`src/rtl/eth_st_pkg.sv`:
```
// Shared Avalon-ST Ethernet-path constants and helpers for the 32-to-8 width adapter.
package eth_st_pkg;

    localparam int SYMBOL_W    = 8;
    localparam int ETH_SYMBOLS = 4;
    localparam int ETH_EMPTY_W = 2;

    localparam logic [ETH_EMPTY_W-1:0] LAST_SYM = ETH_EMPTY_W'(ETH_SYMBOLS - 1);

    typedef logic [ETH_SYMBOLS-1:0][SYMBOL_W-1:0] sym_word_t;

    typedef enum logic {
        ST_EMPTY = 1'b0,
        ST_SHIFT = 1'b1
    } state_t;

    // Index of the final valid symbol in a beat; empty only matters on the EOP beat.
    function automatic logic [ETH_EMPTY_W-1:0] last_sym_idx(
        input logic                   eop,
        input logic [ETH_EMPTY_W-1:0] empty
    );
        return eop ? (LAST_SYM - empty) : LAST_SYM;
    endfunction

endpackage

```
`src/rtl/eth_st_width_down_32to8_if.sv`:
```
// Upstream 32-bit and downstream 8-bit Avalon-ST streams of the width-down adapter.
interface eth_st_width_down_32to8_if;
    import eth_st_pkg::*;

    logic                            in_valid;
    logic                            in_ready;
    logic [SYMBOL_W*ETH_SYMBOLS-1:0] in_data;
    logic                            in_sop;
    logic                            in_eop;
    logic [ETH_EMPTY_W-1:0]          in_empty;

    logic                            out_valid;
    logic                            out_ready;
    logic [SYMBOL_W-1:0]             out_data;
    logic                            out_sop;
    logic                            out_eop;

    modport slave (
        input  in_valid, in_data, in_sop, in_eop, in_empty, out_ready,
        output in_ready, out_valid, out_data, out_sop, out_eop
    );

    modport master (
        output in_valid, in_data, in_sop, in_eop, in_empty, out_ready,
        input  in_ready, out_valid, out_data, out_sop, out_eop
    );

endinterface

```
`src/rtl/eth_st_width_down_32to8.sv`:
```
// Serialises 4-symbol Avalon-ST beats into single-byte beats, honouring empty on the EOP beat.
// state    | meaning
// ST_EMPTY | no word held, ready for a new beat
// ST_SHIFT | word held, presenting symbol r_idx
module eth_st_width_down_32to8
    import eth_st_pkg::*;
(
    input  logic                      i_clk,
    input  logic                      i_reset,
    eth_st_width_down_32to8_if.slave  io_st
);

    state_t                 r_state;
    state_t                 w_state_nxt;
    logic [ETH_EMPTY_W-1:0] r_idx;
    logic [ETH_EMPTY_W-1:0] w_idx_nxt;
    logic [ETH_EMPTY_W-1:0] r_last_idx;
    logic [ETH_EMPTY_W-1:0] w_last_idx_nxt;
    logic                   r_sop;
    logic                   w_sop_nxt;
    logic                   r_eop;
    logic                   w_eop_nxt;
    sym_word_t              r_word;

    logic                   w_full;
    logic                   w_on_last;
    logic                   w_in_ready;
    logic                   w_load;
    logic                   w_advance;
    logic [ETH_EMPTY_W-1:0] w_sel;

    assign w_full     = (r_state == ST_SHIFT);
    assign w_on_last  = (r_idx == r_last_idx);
    // Ready looks through out_ready so a new word can replace the last symbol without a bubble.
    assign w_in_ready = !w_full || (io_st.out_ready && w_on_last);
    assign w_load     = io_st.in_valid && w_in_ready;
    assign w_advance  = w_full && io_st.out_ready;

    always_comb begin
        w_state_nxt    = r_state;
        w_idx_nxt      = r_idx;
        w_last_idx_nxt = r_last_idx;
        w_sop_nxt      = r_sop;
        w_eop_nxt      = r_eop;
        if (w_load) begin
            w_state_nxt    = ST_SHIFT;
            w_idx_nxt      = '0;
            w_last_idx_nxt = last_sym_idx(io_st.in_eop, io_st.in_empty);
            w_sop_nxt      = io_st.in_sop;
            w_eop_nxt      = io_st.in_eop;
        end else if (w_advance) begin
            if (!w_on_last) begin
                w_idx_nxt = r_idx + ETH_EMPTY_W'(1);
            end else begin
                w_state_nxt = ST_EMPTY;
            end
        end
    end

    always_ff @(posedge i_clk) begin
        if (i_reset) begin
            r_state    <= ST_EMPTY;
            r_idx      <= '0;
            r_last_idx <= LAST_SYM;
            r_sop      <= 1'b0;
            r_eop      <= 1'b0;
        end else begin
            r_state    <= w_state_nxt;
            r_idx      <= w_idx_nxt;
            r_last_idx <= w_last_idx_nxt;
            r_sop      <= w_sop_nxt;
            r_eop      <= w_eop_nxt;
        end
    end

    always_ff @(posedge i_clk) begin
        if (w_load) begin
            r_word <= io_st.in_data;
        end
    end

    // Symbol 0 sits in the MSBs, which is the highest packed index.
    assign w_sel = LAST_SYM - r_idx;

    assign io_st.in_ready  = w_in_ready;
    assign io_st.out_valid = w_full;
    assign io_st.out_data  = r_word[w_sel];
    assign io_st.out_sop   = w_full && r_sop && (r_idx == '0);
    assign io_st.out_eop   = w_full && r_eop && w_on_last;

endmodule
```
`src/flat_wrapper.sv`:
```
// flat-port wrapper written by rule: the top's interface ports become plain ports
module eth_st_width_down_32to8_flat import eth_st_pkg::*;
  (i_clk, i_reset, io_st_in_valid, io_st_in_data, io_st_in_sop, io_st_in_eop, io_st_in_empty, io_st_out_ready, io_st_in_ready, io_st_out_valid, io_st_out_data, io_st_out_sop, io_st_out_eop);
  eth_st_width_down_32to8_if io_st_i ();
  input  logic i_clk;
  input  logic i_reset;
  input wire logic [$bits(io_st_i.in_valid)-1:0] io_st_in_valid;
  input wire logic [$bits(io_st_i.in_data)-1:0] io_st_in_data;
  input wire logic [$bits(io_st_i.in_sop)-1:0] io_st_in_sop;
  input wire logic [$bits(io_st_i.in_eop)-1:0] io_st_in_eop;
  input wire logic [$bits(io_st_i.in_empty)-1:0] io_st_in_empty;
  input wire logic [$bits(io_st_i.out_ready)-1:0] io_st_out_ready;
  output wire logic [$bits(io_st_i.in_ready)-1:0] io_st_in_ready;
  output wire logic [$bits(io_st_i.out_valid)-1:0] io_st_out_valid;
  output wire logic [$bits(io_st_i.out_data)-1:0] io_st_out_data;
  output wire logic [$bits(io_st_i.out_sop)-1:0] io_st_out_sop;
  output wire logic [$bits(io_st_i.out_eop)-1:0] io_st_out_eop;
  assign io_st_i.in_valid = io_st_in_valid;
  assign io_st_i.in_data = io_st_in_data;
  assign io_st_i.in_sop = io_st_in_sop;
  assign io_st_i.in_eop = io_st_in_eop;
  assign io_st_i.in_empty = io_st_in_empty;
  assign io_st_i.out_ready = io_st_out_ready;
  assign io_st_in_ready = io_st_i.in_ready;
  assign io_st_out_valid = io_st_i.out_valid;
  assign io_st_out_data = io_st_i.out_data;
  assign io_st_out_sop = io_st_i.out_sop;
  assign io_st_out_eop = io_st_i.out_eop;
  eth_st_width_down_32to8 u_core (.i_clk(i_clk), .i_reset(i_reset), .io_st(io_st_i));
endmodule
```
`config.mk`:
```
export PLATFORM = ihp-sg13g2
export DESIGN_NAME = eth_st_width_down_32to8_flat
export DESIGN_NICKNAME = d
export VERILOG_FILES = /design/src/rtl/eth_st_pkg.sv /design/src/rtl/eth_st_width_down_32to8_if.sv /design/src/rtl/eth_st_width_down_32to8.sv /design/src/flat_wrapper.sv
export SDC_FILE = /design/constraint.sdc
export NUM_CORES = 1
export LEC_CHECK = 0
export ABC_CLOCK_PERIOD_IN_PS = 1500
export BUFFER_PORTS_ARGS = -buffer_cell sg13g2_buf_4
export CAP_MARGIN = 20
export CORE_ASPECT_RATIO = 1.4
export CORE_MARGIN = 22
export CORE_UTILIZATION = 52
export DETAILED_ROUTE_END_ITERATION = 10
export PLACE_DENSITY_LB_ADDON = 0.25
export SETUP_SLACK_MARGIN = 0.2
export SLEW_MARGIN = 5
export SYNTH_ARGS = -nofsm -noshare
export SYNTH_HDL_FRONTEND = slang
export SYNTH_SLANG_ARGS = --single-unit
```
`constraint.sdc`:
```
create_clock -name i_clk -period 1.5 [get_ports i_clk]
set_input_delay 0.15 -clock i_clk [delete_from_list [all_inputs] [get_ports i_clk]]
set_output_delay 0.15 -clock i_clk [all_outputs]
set_load 0.05 [all_outputs]
```
# Yosys cells after proc, flatten, opt, wreduce, memory -nomap -nowiden

Index checks and enable logic that the tools add are counted.

Equality and inequality tests: 1
Reduce and logical (&&, ||, !) cells: 15
Bitwise operators: 1
Mux-type cells: 6
Add/sub/neg operators: 3
Order comparisons: 1

Operators with widths:

| operator                                            | count |
|---|---|
| binary-select mux 8 bit (select 2 bit)              | 1 |
| 2-to-1 mux 8 bit                                    | 1 |
| logical AND 1 bit                                   | 7 |
| AND reduction 2 bit                                 | 2 |
| nonzero test 2 bit                                  | 2 |
| subtractor 2 bit (first input constant)             | 2 |
| < comparator 2 x 3 -> 1 bit (second input constant) | 1 |
| 2-to-1 mux 1 bit                                    | 3 |
| adder 2 x 1 -> 2 bit (second input constant)        | 1 |
| equality test 2 bit                                 | 1 |
| zero test 2 bit                                     | 1 |
| 2-to-1 mux 2 bit                                    | 1 |
| OR reduction 2 bit                                  | 1 |
| zero test 1 bit                                     | 1 |
| logical OR 1 bit                                    | 1 |
| inverter 1 bit                                      | 1 |

Input port bits: 40
Output and inout bits: 12
Register bits: 39

# Depth between registers and ports, before layout

Gate-level depths: netlist of run 1.

Word-level depth: 6
Mapped depth: 5

# Worst setup path before layout of run 1

Ideal clock, no wire load.

Path kind: register -> output
From: register u_core.r_idx[0]
To: output io_st_out_sop
Setup slack: 0.229 ns
Stages on the path, launching flop included: 3
Data required time: 1.350 ns
Arrival: 1.121 ns
Buffers on the path: 1
Cell sequence: dfrbpq_1 > buf_1 > nor4_1

Cells in the longest elaborated chain, start to end: 2

Ends and longest elaborated chain:

| item                   | line                          | text |
|---|---|---|
| start, declared        | eth_st_width_down_32to8.sv:15 | `logic [ETH_EMPTY_W-1:0] r_idx;` |
| start signal, assigned | eth_st_width_down_32to8.sv:69 | `r_idx <= w_idx_nxt;` |
| zero test 2 bit        | eth_st_width_down_32to8.sv:88 | `assign io_st.out_sop = w_full && r_sop && (r_idx == '0);` |
| logical AND 1 bit      | eth_st_width_down_32to8.sv:88 |  |
| end, declared          | flat_wrapper.sv:16            | `output wire logic [$bits(io_st_i.out_sop)-1:0] io_st_out_sop;` |

No other way between the ends.

# Worst setup path in the final report of run 1

From: register u_core.r_last_idx[1]
To: output io_st_in_ready

Cells in the longest elaborated chain, start to end: 3

Ends and longest elaborated chain:

| item                   | line                          | text |
|---|---|---|
| start, declared        | eth_st_width_down_32to8.sv:17 | `logic [ETH_EMPTY_W-1:0] r_last_idx;` |
| start signal, assigned | eth_st_width_down_32to8.sv:70 | `r_last_idx <= w_last_idx_nxt;` |
| equality test 2 bit    | eth_st_width_down_32to8.sv:33 | `assign w_on_last = (r_idx == r_last_idx);` |
| logical AND 1 bit      | eth_st_width_down_32to8.sv:35 | `assign w_in_ready = !w_full \|\| (io_st.out_ready && w_on_last);` |
| logical OR 1 bit       | eth_st_width_down_32to8.sv:35 |  |
| end, declared          | flat_wrapper.sv:13            | `output wire logic [$bits(io_st_i.in_ready)-1:0] io_st_in_ready;` |

No other way between the ends.

==> out/metrics.cfg, run 1 <==
[status]
status=completed

[clocking]
cts.clk_slew.worst_paths_ns=0.04
cts.path.max_buffers=2
clk_latency_ns=0.23
cts_made_buffers=9
cts.sink_count=39
cts_tree=done
htreeDepth=3
cts_hold_buf=0
cts-root-buf=buf_4

[die]
fp.dieH_microns=138
pin_count=52
die-width_microns=111
core_sq_um=6050
fp-row-count=24
start_util_pct=53.9
tap_cells=0
die_area_sq_um=15300

[route]
drcViolationCount=0
vias_per_cell=5.24
routed_wl_mm=6.08
metal2_length_mm=3.73
wl_metal3_mm=2.31
drt_pass1_iterations=4
wl_per_cell_microns=27.0
top_layer_used=Metal4
drt_iter0_drc=51
wl_metal4_microns=40
via_count=1179
ant_nets=0

[synth]
muxShareOfSynthArea_pct=29.4
synth_compound_area_share_pct=2.22
ys_seq_elements=39
synth_cell_types=22
synth_comb_area_leader=multiplexers
synthXorXnorAreaFrac_pct=0.890
yosys.area_share.simple_pct=5.39
yosysSeqAreaShare_pct=58.6
yosysWarnings=1
netlist_area_sq_um=3260
avgSynthCellArea_sq_um=27.0
synthCells=121

[sta]
setup-violations-final=0
slew_headroom_pct=91.7
fmax_mhz=813
setup_tns_ns=0
fanout_violations=0
tightest_slew_ns=0.209
finClkSkew_ns=0.00442
maxSlewViolCount=0
hold_viol=0
fin_crit_ns=1.23
finalCritPeriodShare_pct=82.0
rsz0062_at_grt=yes

[power_and_ir_drop]
cellPowerDensity_nw_per_um2=543
ir_drop_mv=4.60
power.total_uw=2400
power.leakage_uw=0.138

[place]
gp_congestion=0.530
dp_cells=214
post-dp-hpwl_mm=5.04
port_buffers=51
place_area_sq_um=4260

[setup_path]
cp-start-kind=flop
critPathArrivalTime_ns=1.08
criticalPathCategory=flop to output port
cp-end-kind=output port
crit_fanout=4
critPathRequiredTime_ns=1.35

[global_route]
grt_pass1_vias=1323
overflow=0
antenna_found_initial=0
grt_max_degree=9
grt_first_pass_wirelength_mm=9.28
grtUsageTotal_pct=5.84

[finish]
fin_nets=266
layout.cells.non_filler=225
syn_to_final_growth_pct=35.7
fin_util_pct=73.1
final_cell_mix=buf_4, dfrbpq_1, tiehi
drive_gt1_share_pct=29.8
finalInstanceArea_sq_um=4430
final_common_cell=buf_4
diodes=0

[job]
cap_violations=0

[hold_path]
hold_path_class=input pin to flop

==> through the flow <==
| step | hold WS, ns | setup slack, ns |
|---|---|---|
| floorplan | 0.279 | 0.229 |
| global placement | 0.285 | 0.239 |
| detailed placement | 0.290 | 0.178 |
| CTS | 0.0554 | 0.197 |
| global route | 0.0430 | 0.196 |
| finish | 0.0591 | 0.270 |
==> layer usage <==
metal	vias up	global-route usage, %
Metal1	652	-
Metal5	-	0
Metal3	10	7.62
Metal2	517	16.9
Metal4	0	0
==> critical path, cell delays in order (launching register included) <==
cell,delay (ns)
dfrbpq_1,0.21
xnor2_1,0.17
nand3_1,0.17
buf_1,0.12
nand2_1,0.06
buf_4,0.14
==> Yosys cell counts (all sizes together) <==
cell type / n / area [sq um]
and2: 1 / 9.07
nor2b: 3 / 27.2
nand3b: 1 / 12.7
a21o: 1 / 12.7
o21ai: 1 / 9.07
tiehi: 1 / 7.26
dfrbpq: 39 / 1910
a21oi: 5 / 50.8
buf: 6 / 92.5
nor2: 2 / 14.5
mux4: 8 / 305
and4: 1 / 14.5
nand2b: 1 / 9.07
xnor2: 2 / 29.0
mux2: 36 / 653
or2: 2 / 18.1
nand3: 1 / 9.07
inv: 3 / 16.3
nand2: 4 / 29.0
nor4: 3 / 32.7
==> timing repair <==
action	4_1_cts	5_1_grt
setup buffers	0	1
setup endpoints to repair	29	39
resized for setup	6	2
pin swaps	0	1
==> where the power goes <==
part,total [uW],switching (uW),internal [uW]
Clock,445,223,221
Sequential,1590,48.7,1540
Combinational,366,157,209
==> cells by family after synthesis <==
group	count (synthesis)
xor+xnor	2
mux	44
compound gates	7
other cells	1
flops	39
buf+inv	9
simple gates	19
==> registers in the layout, summed over array words and instances, names as in the netlist <==
register	count
u_core.r_word	32
u_core.r_idx	2
u_core.r_last_idx	2
u_core.io_st.out_valid	1
u_core.r_eop	1
u_core.r_sop	1
==> area by class of cell <==
| type | count | area (sq um) |
|---|---|---|
| Tie cell | 39 | 283 |
| Sequential cell | 39 | 1910 |
| Multi-Input combinational cell | 72 | 1240 |
| Timing Repair Buffer | 62 | 846 |
| Clock inverter | 1 | 5.44 |
| Clock buffer | 9 | 131 |
| Inverter | 3 | 16.3 |
| Fill cell | 251 | 1630 |
==> worst paths after layout <==
check	from	endpoint	slack, ns	cells past startpoint
setup reg to reg	u_core.r_last_idx[1]	u_core.r_word[12]	0.28	5
hold reg to reg	u_core.r_word[27]	u_core.r_word[27]	0.32	1
setup / recovery	u_core.r_last_idx[1]	io_st_in_ready	0.27	5
hold / removal	i_reset	u_core.io_st.out_valid	0.06	2
(Power assumes the default switching activity.)
==> run 2: changes to the inputs <==
Settings changed: ABC_AREA set to 1, ABC_CLOCK_PERIOD_IN_PS 1500 to 1300, CORE_UTILIZATION 52 to 54.
Clock period 1.5 ns to 1.3 ns, I/O delays scaled along.
==> run 2 against run 1 <==
Against the previous run: clock skew rose by 0.00062 ns; critical path depth rose by 1; synthesized area rose by 9.1%; setup slack got worse by 0.068 ns; critical endpoint is now io_st_out_data[2]; largest power group unchanged; highest routed layer unchanged.
==> out/metrics.cfg, run 2 <==
[synth]
yosysSeqAreaShare_pct=53.7  ; was 58.6%
yosys.area.top_type_share_pct=53.7  ; was 58.6%
netlist_area_sq_um=3560  ; was 3260 sq um
ys_top_cells_by_count=nand2_1, dfrbpq_1, inv_1  ; was dfrbpq_1, mux2_1, mux4_1
synth_ff_type=dfrbpq_1  ; unchanged
yosysWarnings=1  ; unchanged
synthCells=237  ; was 121
ys_seq_elements=39  ; unchanged
synthTopCellsByArea=dfrbpq_1, nand2_1, o21ai_1  ; was dfrbpq_1, mux2_1, mux4_1
synth.most_common_cell=nand2_1  ; was dfrbpq_1
avgSynthCellArea_sq_um=15.0  ; was 27.0 sq um
synth_cell_types=19  ; was 22
yosysTopAreaCell=dfrbpq_1  ; unchanged

[finish]
fin_util_pct=79.4  ; was 73.1%
regMostFlops=u_core.r_word  ; unchanged
drive_gt1_share_pct=27.0  ; was 29.8%
final_cell_mix=buf_4, nand2_1, inv_1, tiehi, dfrbpq_1  ; was buf_4, dfrbpq_1, tiehi
largest_register_ffs=32  ; unchanged
top_regs=u_core.r_word (32), u_core.r_idx (2), u_core.r_last_idx (2)  ; unchanged
final_common_cell=buf_4  ; unchanged
diodes=0  ; unchanged
fin_nets=396  ; was 266
syn_to_final_growth_pct=43.6  ; was 35.7%
finalInstanceArea_sq_um=5110  ; was 4430 sq um

[clocking]
cts_made_buffers=9  ; unchanged
htreeDepth=3  ; unchanged
cts.clk_slew.worst_paths_ns=0.04  ; about the same
cts.sink_count=39  ; unchanged
clk_latency_ns=0.22  ; was 0.23 ns
cts-root-buf=buf_4  ; unchanged
cts_tree=done  ; unchanged
cts_hold_buf=0  ; unchanged
cts.path.max_buffers=2  ; unchanged

[setup_path]
cp-start-kind=flop  ; unchanged
cp-end-kind=output port  ; unchanged
criticalPathCategory=flop to output port  ; unchanged
reg2reg_to=u_core.r_word[14]  ; was u_core.r_word[12]
rr_worst_depth=7  ; was 5
critPathArrivalTime_ns=0.97  ; was 1.08 ns
startpoint=u_core.r_idx[0]  ; was u_core.r_last_idx[1]
reg2reg_slack_ns=0.21  ; was 0.28 ns
timing.rr.start=u_core.r_idx[0]  ; was u_core.r_last_idx[1]
critPathRequiredTime_ns=1.17  ; was 1.35 ns
crit_fanout=7  ; was 4

[global_route]
overflow=0  ; unchanged
antenna_found_initial=0  ; unchanged
grt_first_pass_wirelength_mm=10.8  ; was 9.28 mm
grt_pass1_vias=1729  ; was 1323
grt_max_degree=9  ; unchanged
grtUsageTotal_pct=6.42  ; was 5.84%

[sta]
fin_crit_ns=1.10
maxSlewViolCount=0  ; unchanged
hold_viol=0  ; unchanged
timing.final.ws_setup_ns=0.202  ; was 0.270 ns
setup-violations-final=0  ; unchanged
fmax_mhz=910
tightest_slew_ns=0.135  ; was 0.209 ns
finalCritPeriodShare_pct=84.5
slew_headroom_pct=94.6  ; was 91.7%
rsz0062_at_grt=yes  ; unchanged
finClkSkew_ns=0.00504  ; was 0.00442 ns
fanout_violations=0  ; unchanged
setup_tns_ns=0  ; unchanged
whs_ns=0.0319  ; was 0.0591 ns

[power_and_ir_drop]
cellPowerDensity_nw_per_um2=572  ; was 543 nW/um^2
internal_power_uw=2340  ; was 1970 uW
combPwrFrac_pct=18.8  ; was 15.2%
power.leakage_uw=0.128  ; was 0.138 uW
clkPwrFrac_pct=17.7  ; was 18.5%
ir_drop_mv=5.53  ; was 4.60 mV
p_sw_share_pct=20.1  ; was 17.8%
pwr-share-seq_pct=63.5  ; was 66.3%
switching_power_uw=588  ; was 428 uW

[place]
pre_cts_ws_ns=0.116  ; was 0.178 ns
gp_congestion=0.500  ; was 0.530
place_area_sq_um=4540  ; was 4260 sq um
port_buffers=51  ; unchanged
post-dp-hpwl_mm=5.57  ; was 5.04 mm

[die]
core_sq_um=6440  ; was 6050 sq um
tap_cells=0  ; unchanged
start_util_pct=55.3  ; was 53.9%
pin_count=52  ; unchanged
die-width_microns=113  ; was 111 microns
die_area_sq_um=15800  ; was 15300 sq um
fp-row-count=25  ; was 24
fp.dieH_microns=140  ; was 138 microns

[job]
cap_violations=0  ; unchanged

[route]
drt_iter0_drc=122  ; was 51
routed_wl_mm=7.24  ; was 6.08 mm
drt_pass1_iterations=4  ; unchanged
drcViolationCount=0  ; unchanged
via_count=1716  ; was 1179
vias_per_cell=4.83  ; was 5.24
ant_nets=0  ; unchanged
wl_per_cell_microns=20.4  ; was 27.0 microns

[hold_path]
min_delay_worst_endpoint=u_core.io_st.out_valid  ; unchanged
whs_path_depth=2  ; unchanged
hold_path_class=input pin to flop  ; unchanged
hold_start=i_reset  ; unchanged

[status]
status=completed  ; unchanged

## run 2: repair_timing
item	4_1_cts	5_1_grt
endpoints found under the setup margin	45	41
resized for setup	21	27
pin swaps	7	15
setup buffers	5	10
## run 2: layer usage
layer | vias to the layer above | GRT usage [%] | routed length (microns)
Metal4 | 0 | 0 | 275
Metal5 | - | 0 | 0
Metal2 | 700 | 17.8 | 4230
Metal1 | 965 | - | -
Metal3 | 51 | 8.99 | 2730
## run 2: cells by family after synthesis
| family | synth area share, % |
|---|---|
| and+or+nand+nor | 25.0 |
| buffers and inverters | 10.8 |
| DFF | 53.7 |
| AOI/OAI and AO/OA | 8.66 |
| xor gates and xnor gates | 1.63 |
| other | 0.204 |
## run 2: power groups by stage
stage          registers [uW]  logic, uW  clock network, uW
6_report                 1860        551                517
5_1_grt                  1870        593                569
4_1_cts                  1850        500                528
3_5_place_dp             1870        446                  0
3_3_place_gp             1870        437                  0
2_1_floorplan            1850        288                  0
## run 2: through the flow
stage               power (uW)  cells
CTS                       2880    345
detailed placement        2310    330
global placement          2300    330
floorplan                 2140    275
finish                    2920    355
global route              3030    355
## run 2: area by class of cell
type	instances	area, sq um
Timing Repair Buffer	81	1250
Clock buffer	9	131
Clock inverter	1	5.44
Sequential cell	39	1910
Multi-Input combinational cell	147	1310
Inverter	39	218
Tie cell	39	283
Fill cell	267	1330
## run 2: worst max path at each step
stage                                   end
final                     io_st_out_data[2]
after global routing      io_st_out_data[2]
after CTS                 io_st_out_data[0]
after detailed placement  u_core.r_word[11]
after global placement     u_core.r_word[3]
after floorplan             u_core.r_idx[1]
## run 2: critical path, stage by stage, from the launching register on
cell,delay [ns]
dfrbpq_2,0.23
buf_8,0.10
nor2_2,0.04
buf_8,0.08
nand2_2,0.03
nand3_1,0.13
buf_8,0.13
==> run 3: changes to the inputs <==
Settings changed: ABC_AREA 1 to 0, ABC_CLOCK_PERIOD_IN_PS 1300 to 1030, CORE_UTILIZATION 54 to 52.
Clock period 1.3 ns to 1.03 ns, I/O delays scaled along.
==> run 3 against run 2 <==
Against the previous run: the flow now finishes with violations (setup timing); core utilization rose by 1.9 points; combinational power rose by 12%; clock-buffer cell count rose by 6; cell area fell by 3.8%; register-to-register slack got worse by 0.24 ns; sequential power rose by 25%; routed wire length fell by 8.8%; clock skew rose by 0.0014 ns; flip-flop and latch count did not move; largest power group unchanged.
==> out/metrics.cfg, run 3 (synthesis results as in run 1) <==
[die]
die-width_microns=111  ; was 113 microns
start_util_pct=53.9  ; was 55.3%
fp-row-count=24  ; was 25
tap_cells=0  ; unchanged
die_area_sq_um=15300  ; was 15800 sq um
fp.dieH_microns=138  ; was 140 microns
core_sq_um=6050  ; was 6440 sq um
pin_count=52  ; unchanged

[sta]
hold_viol=0  ; unchanged
fanout_violations=0  ; unchanged
fin_crit_ns=1.06
finalCritPeriodShare_pct=103
maxSlewViolCount=0  ; unchanged
timing.final.ws_setup_ns=-0.0329  ; was 0.202 ns
finClkSkew_ns=0.00648  ; was 0.00504 ns
tightest_slew_ns=0.143  ; was 0.135 ns
slew_headroom_pct=94.3  ; was 94.6%
whs_ns=0.0258  ; was 0.0319 ns
fmax_mhz=941
rsz0062_at_grt=yes  ; unchanged
setup-violations-final=35  ; was 0

[global_route]
grt_first_pass_wirelength_mm=9.81  ; was 10.8 mm
grtUsageTotal_pct=6.22  ; was 6.42%
grt_max_degree=9  ; unchanged
antenna_found_initial=0  ; unchanged
grt_pass1_vias=1421  ; was 1729
overflow=0  ; unchanged

[setup_path]
critPathRequiredTime_ns=1.14  ; was 1.17 ns
cp-start-kind=flop  ; unchanged
critPathArrivalTime_ns=1.17  ; was 0.97 ns
cp-end-kind=flop  ; was output port
criticalPathCategory=flop to flop  ; was flop to output port
crit_fanout=8  ; was 7

[power_and_ir_drop]
ir_drop_mv=5.82  ; was 5.53 mV
cellPowerDensity_nw_per_um2=746  ; was 572 nW/um^2
power.leakage_uw=0.124  ; was 0.128 uW

[place]
post-dp-hpwl_mm=5.12  ; was 5.57 mm
gp_congestion=0.532  ; was 0.500
place_area_sq_um=4380  ; was 4540 sq um
port_buffers=51  ; unchanged
pre_cts_ws_ns=-0.0419  ; was 0.116 ns

[clocking]
cts-root-buf=buf_4  ; unchanged
htreeDepth=3  ; unchanged
cts.clk_slew.worst_paths_ns=0.04  ; about the same
clk_latency_ns=0.23  ; was 0.22 ns
cts_tree=done  ; unchanged
cts_made_buffers=9  ; unchanged
cts.sink_count=39  ; unchanged
cts_hold_buf=0  ; unchanged
cts.path.max_buffers=2  ; unchanged

[finish]
top_regs=u_core.r_word (32), u_core.r_idx (2), u_core.r_last_idx (2)  ; unchanged
multi_input_area_sq_um=1270  ; was 1310 sq um
finalInstanceArea_sq_um=4920  ; was 5110 sq um
seq_area_sq_um=1920  ; was 1910 sq um
fillers=197  ; was 267
regMostFlops=u_core.r_word  ; unchanged
final_cell_mix=buf_4, tiehi, mux2_1  ; was buf_4, nand2_1, inv_1, tiehi, dfrbpq_1
largest_register_ffs=32  ; unchanged
diodes=0  ; unchanged
fin_nets=287  ; was 396
final_common_cell=buf_4  ; unchanged
fin_util_pct=81.2  ; was 79.4%
syn_to_final_growth_pct=50.7  ; was 43.6%
drive_gt1_share_pct=34.1  ; was 27.0%

[route]
via_count=1261  ; was 1716
vias_per_cell=5.00  ; was 4.83
routed_wl_mm=6.60  ; was 7.24 mm
drcViolationCount=0  ; unchanged
wl_per_cell_microns=26.2  ; was 20.4 microns
drt_iter0_drc=54  ; was 122
drt_pass1_iterations=4  ; unchanged
ant_nets=0  ; unchanged

[hold_path]
hold_path_class=input pin to flop  ; unchanged

[job]
cap_violations=0  ; unchanged

[status]
violations=setup timing
status=complete, but fails checks  ; was completed

[run 3: changes by cell type in the layout (fill, tap and decap cells not counted), moves of 8 or more]
cell,previous run,this run
mux4_1,0,8
nand2_2,12,1
inv_1,39,4
buf_1,13,22
o21ai_1,32,1
nand3_1,24,1
nand2_1,49,3
nand2b_1,16,0
mux2_1,0,36
[run 3: final cells by class]
class	count	area share, %
inverter	3	0.332
clock buffer	15	3.54
multi-input combinational	72	25.9
timing repair buffer	83	25.4
clock inverter	1	0.111
sequential	39	39.0
tie	39	5.76
[run 3: worst paths after layout]
| kind | start | endpoint | slack [ns] | depth (start not counted) |
|---|---|---|---|---|
| min reg2reg | u_core.r_word[29] | u_core.r_word[29] | 0.32 | 1 |
| min | i_reset | u_core.io_st.out_valid | 0.03 | 2 |
| max reg2reg | u_core.r_idx[1] | u_core.r_word[30] | -0.03 | 6 |
| max | u_core.r_idx[1] | u_core.r_word[30] | -0.03 | 6 |
[run 3: report_power, final]
part | internal [uW] | switching (uW)
Sequential | 2250 | 69.8
Clock | 388 | 345
Combinational | 368 | 247
[run 3: critical path: stages (launching register included)]
cell and delay, ns:
dfrbpq_2 0.20, xnor2_1 0.11, nand3_1 0.14, a21oi_2 0.15, buf_8 0.12, buf_16 0.08
mux2_1 0.15
[run 3: per-stage QoR]
stage               total power [uW]  setup TNS [ns]  instances
floorplan                       2670           -2.30        159
global route                    3790           -2.79        252
CTS                             3670          -0.114        244
finish                          3670          -0.529        252
detailed placement              2890          -0.472        218
global placement                2870               0        218
[run 3: routing by layer]
layer / vias up / part of all wire (%) / global-route usage, % / routed length [microns]
Metal5: - / 0 / 0 / 0
Metal1: 696 / - / - / -
Metal3: 25 / 39 / 8.64 / 2540
Metal2: 540 / 58 / 17.3 / 3860
Metal4: 0 / 3.0 / 0 / 199
[run 3: timing repair]
item | in CTS | in global routing
pin swaps | 6 | 4
setup buffers | 10 | 8
hold endpoints to repair | 0 | 0
resized for setup | 26 | 9
endpoints found under the setup margin | 49 | 51
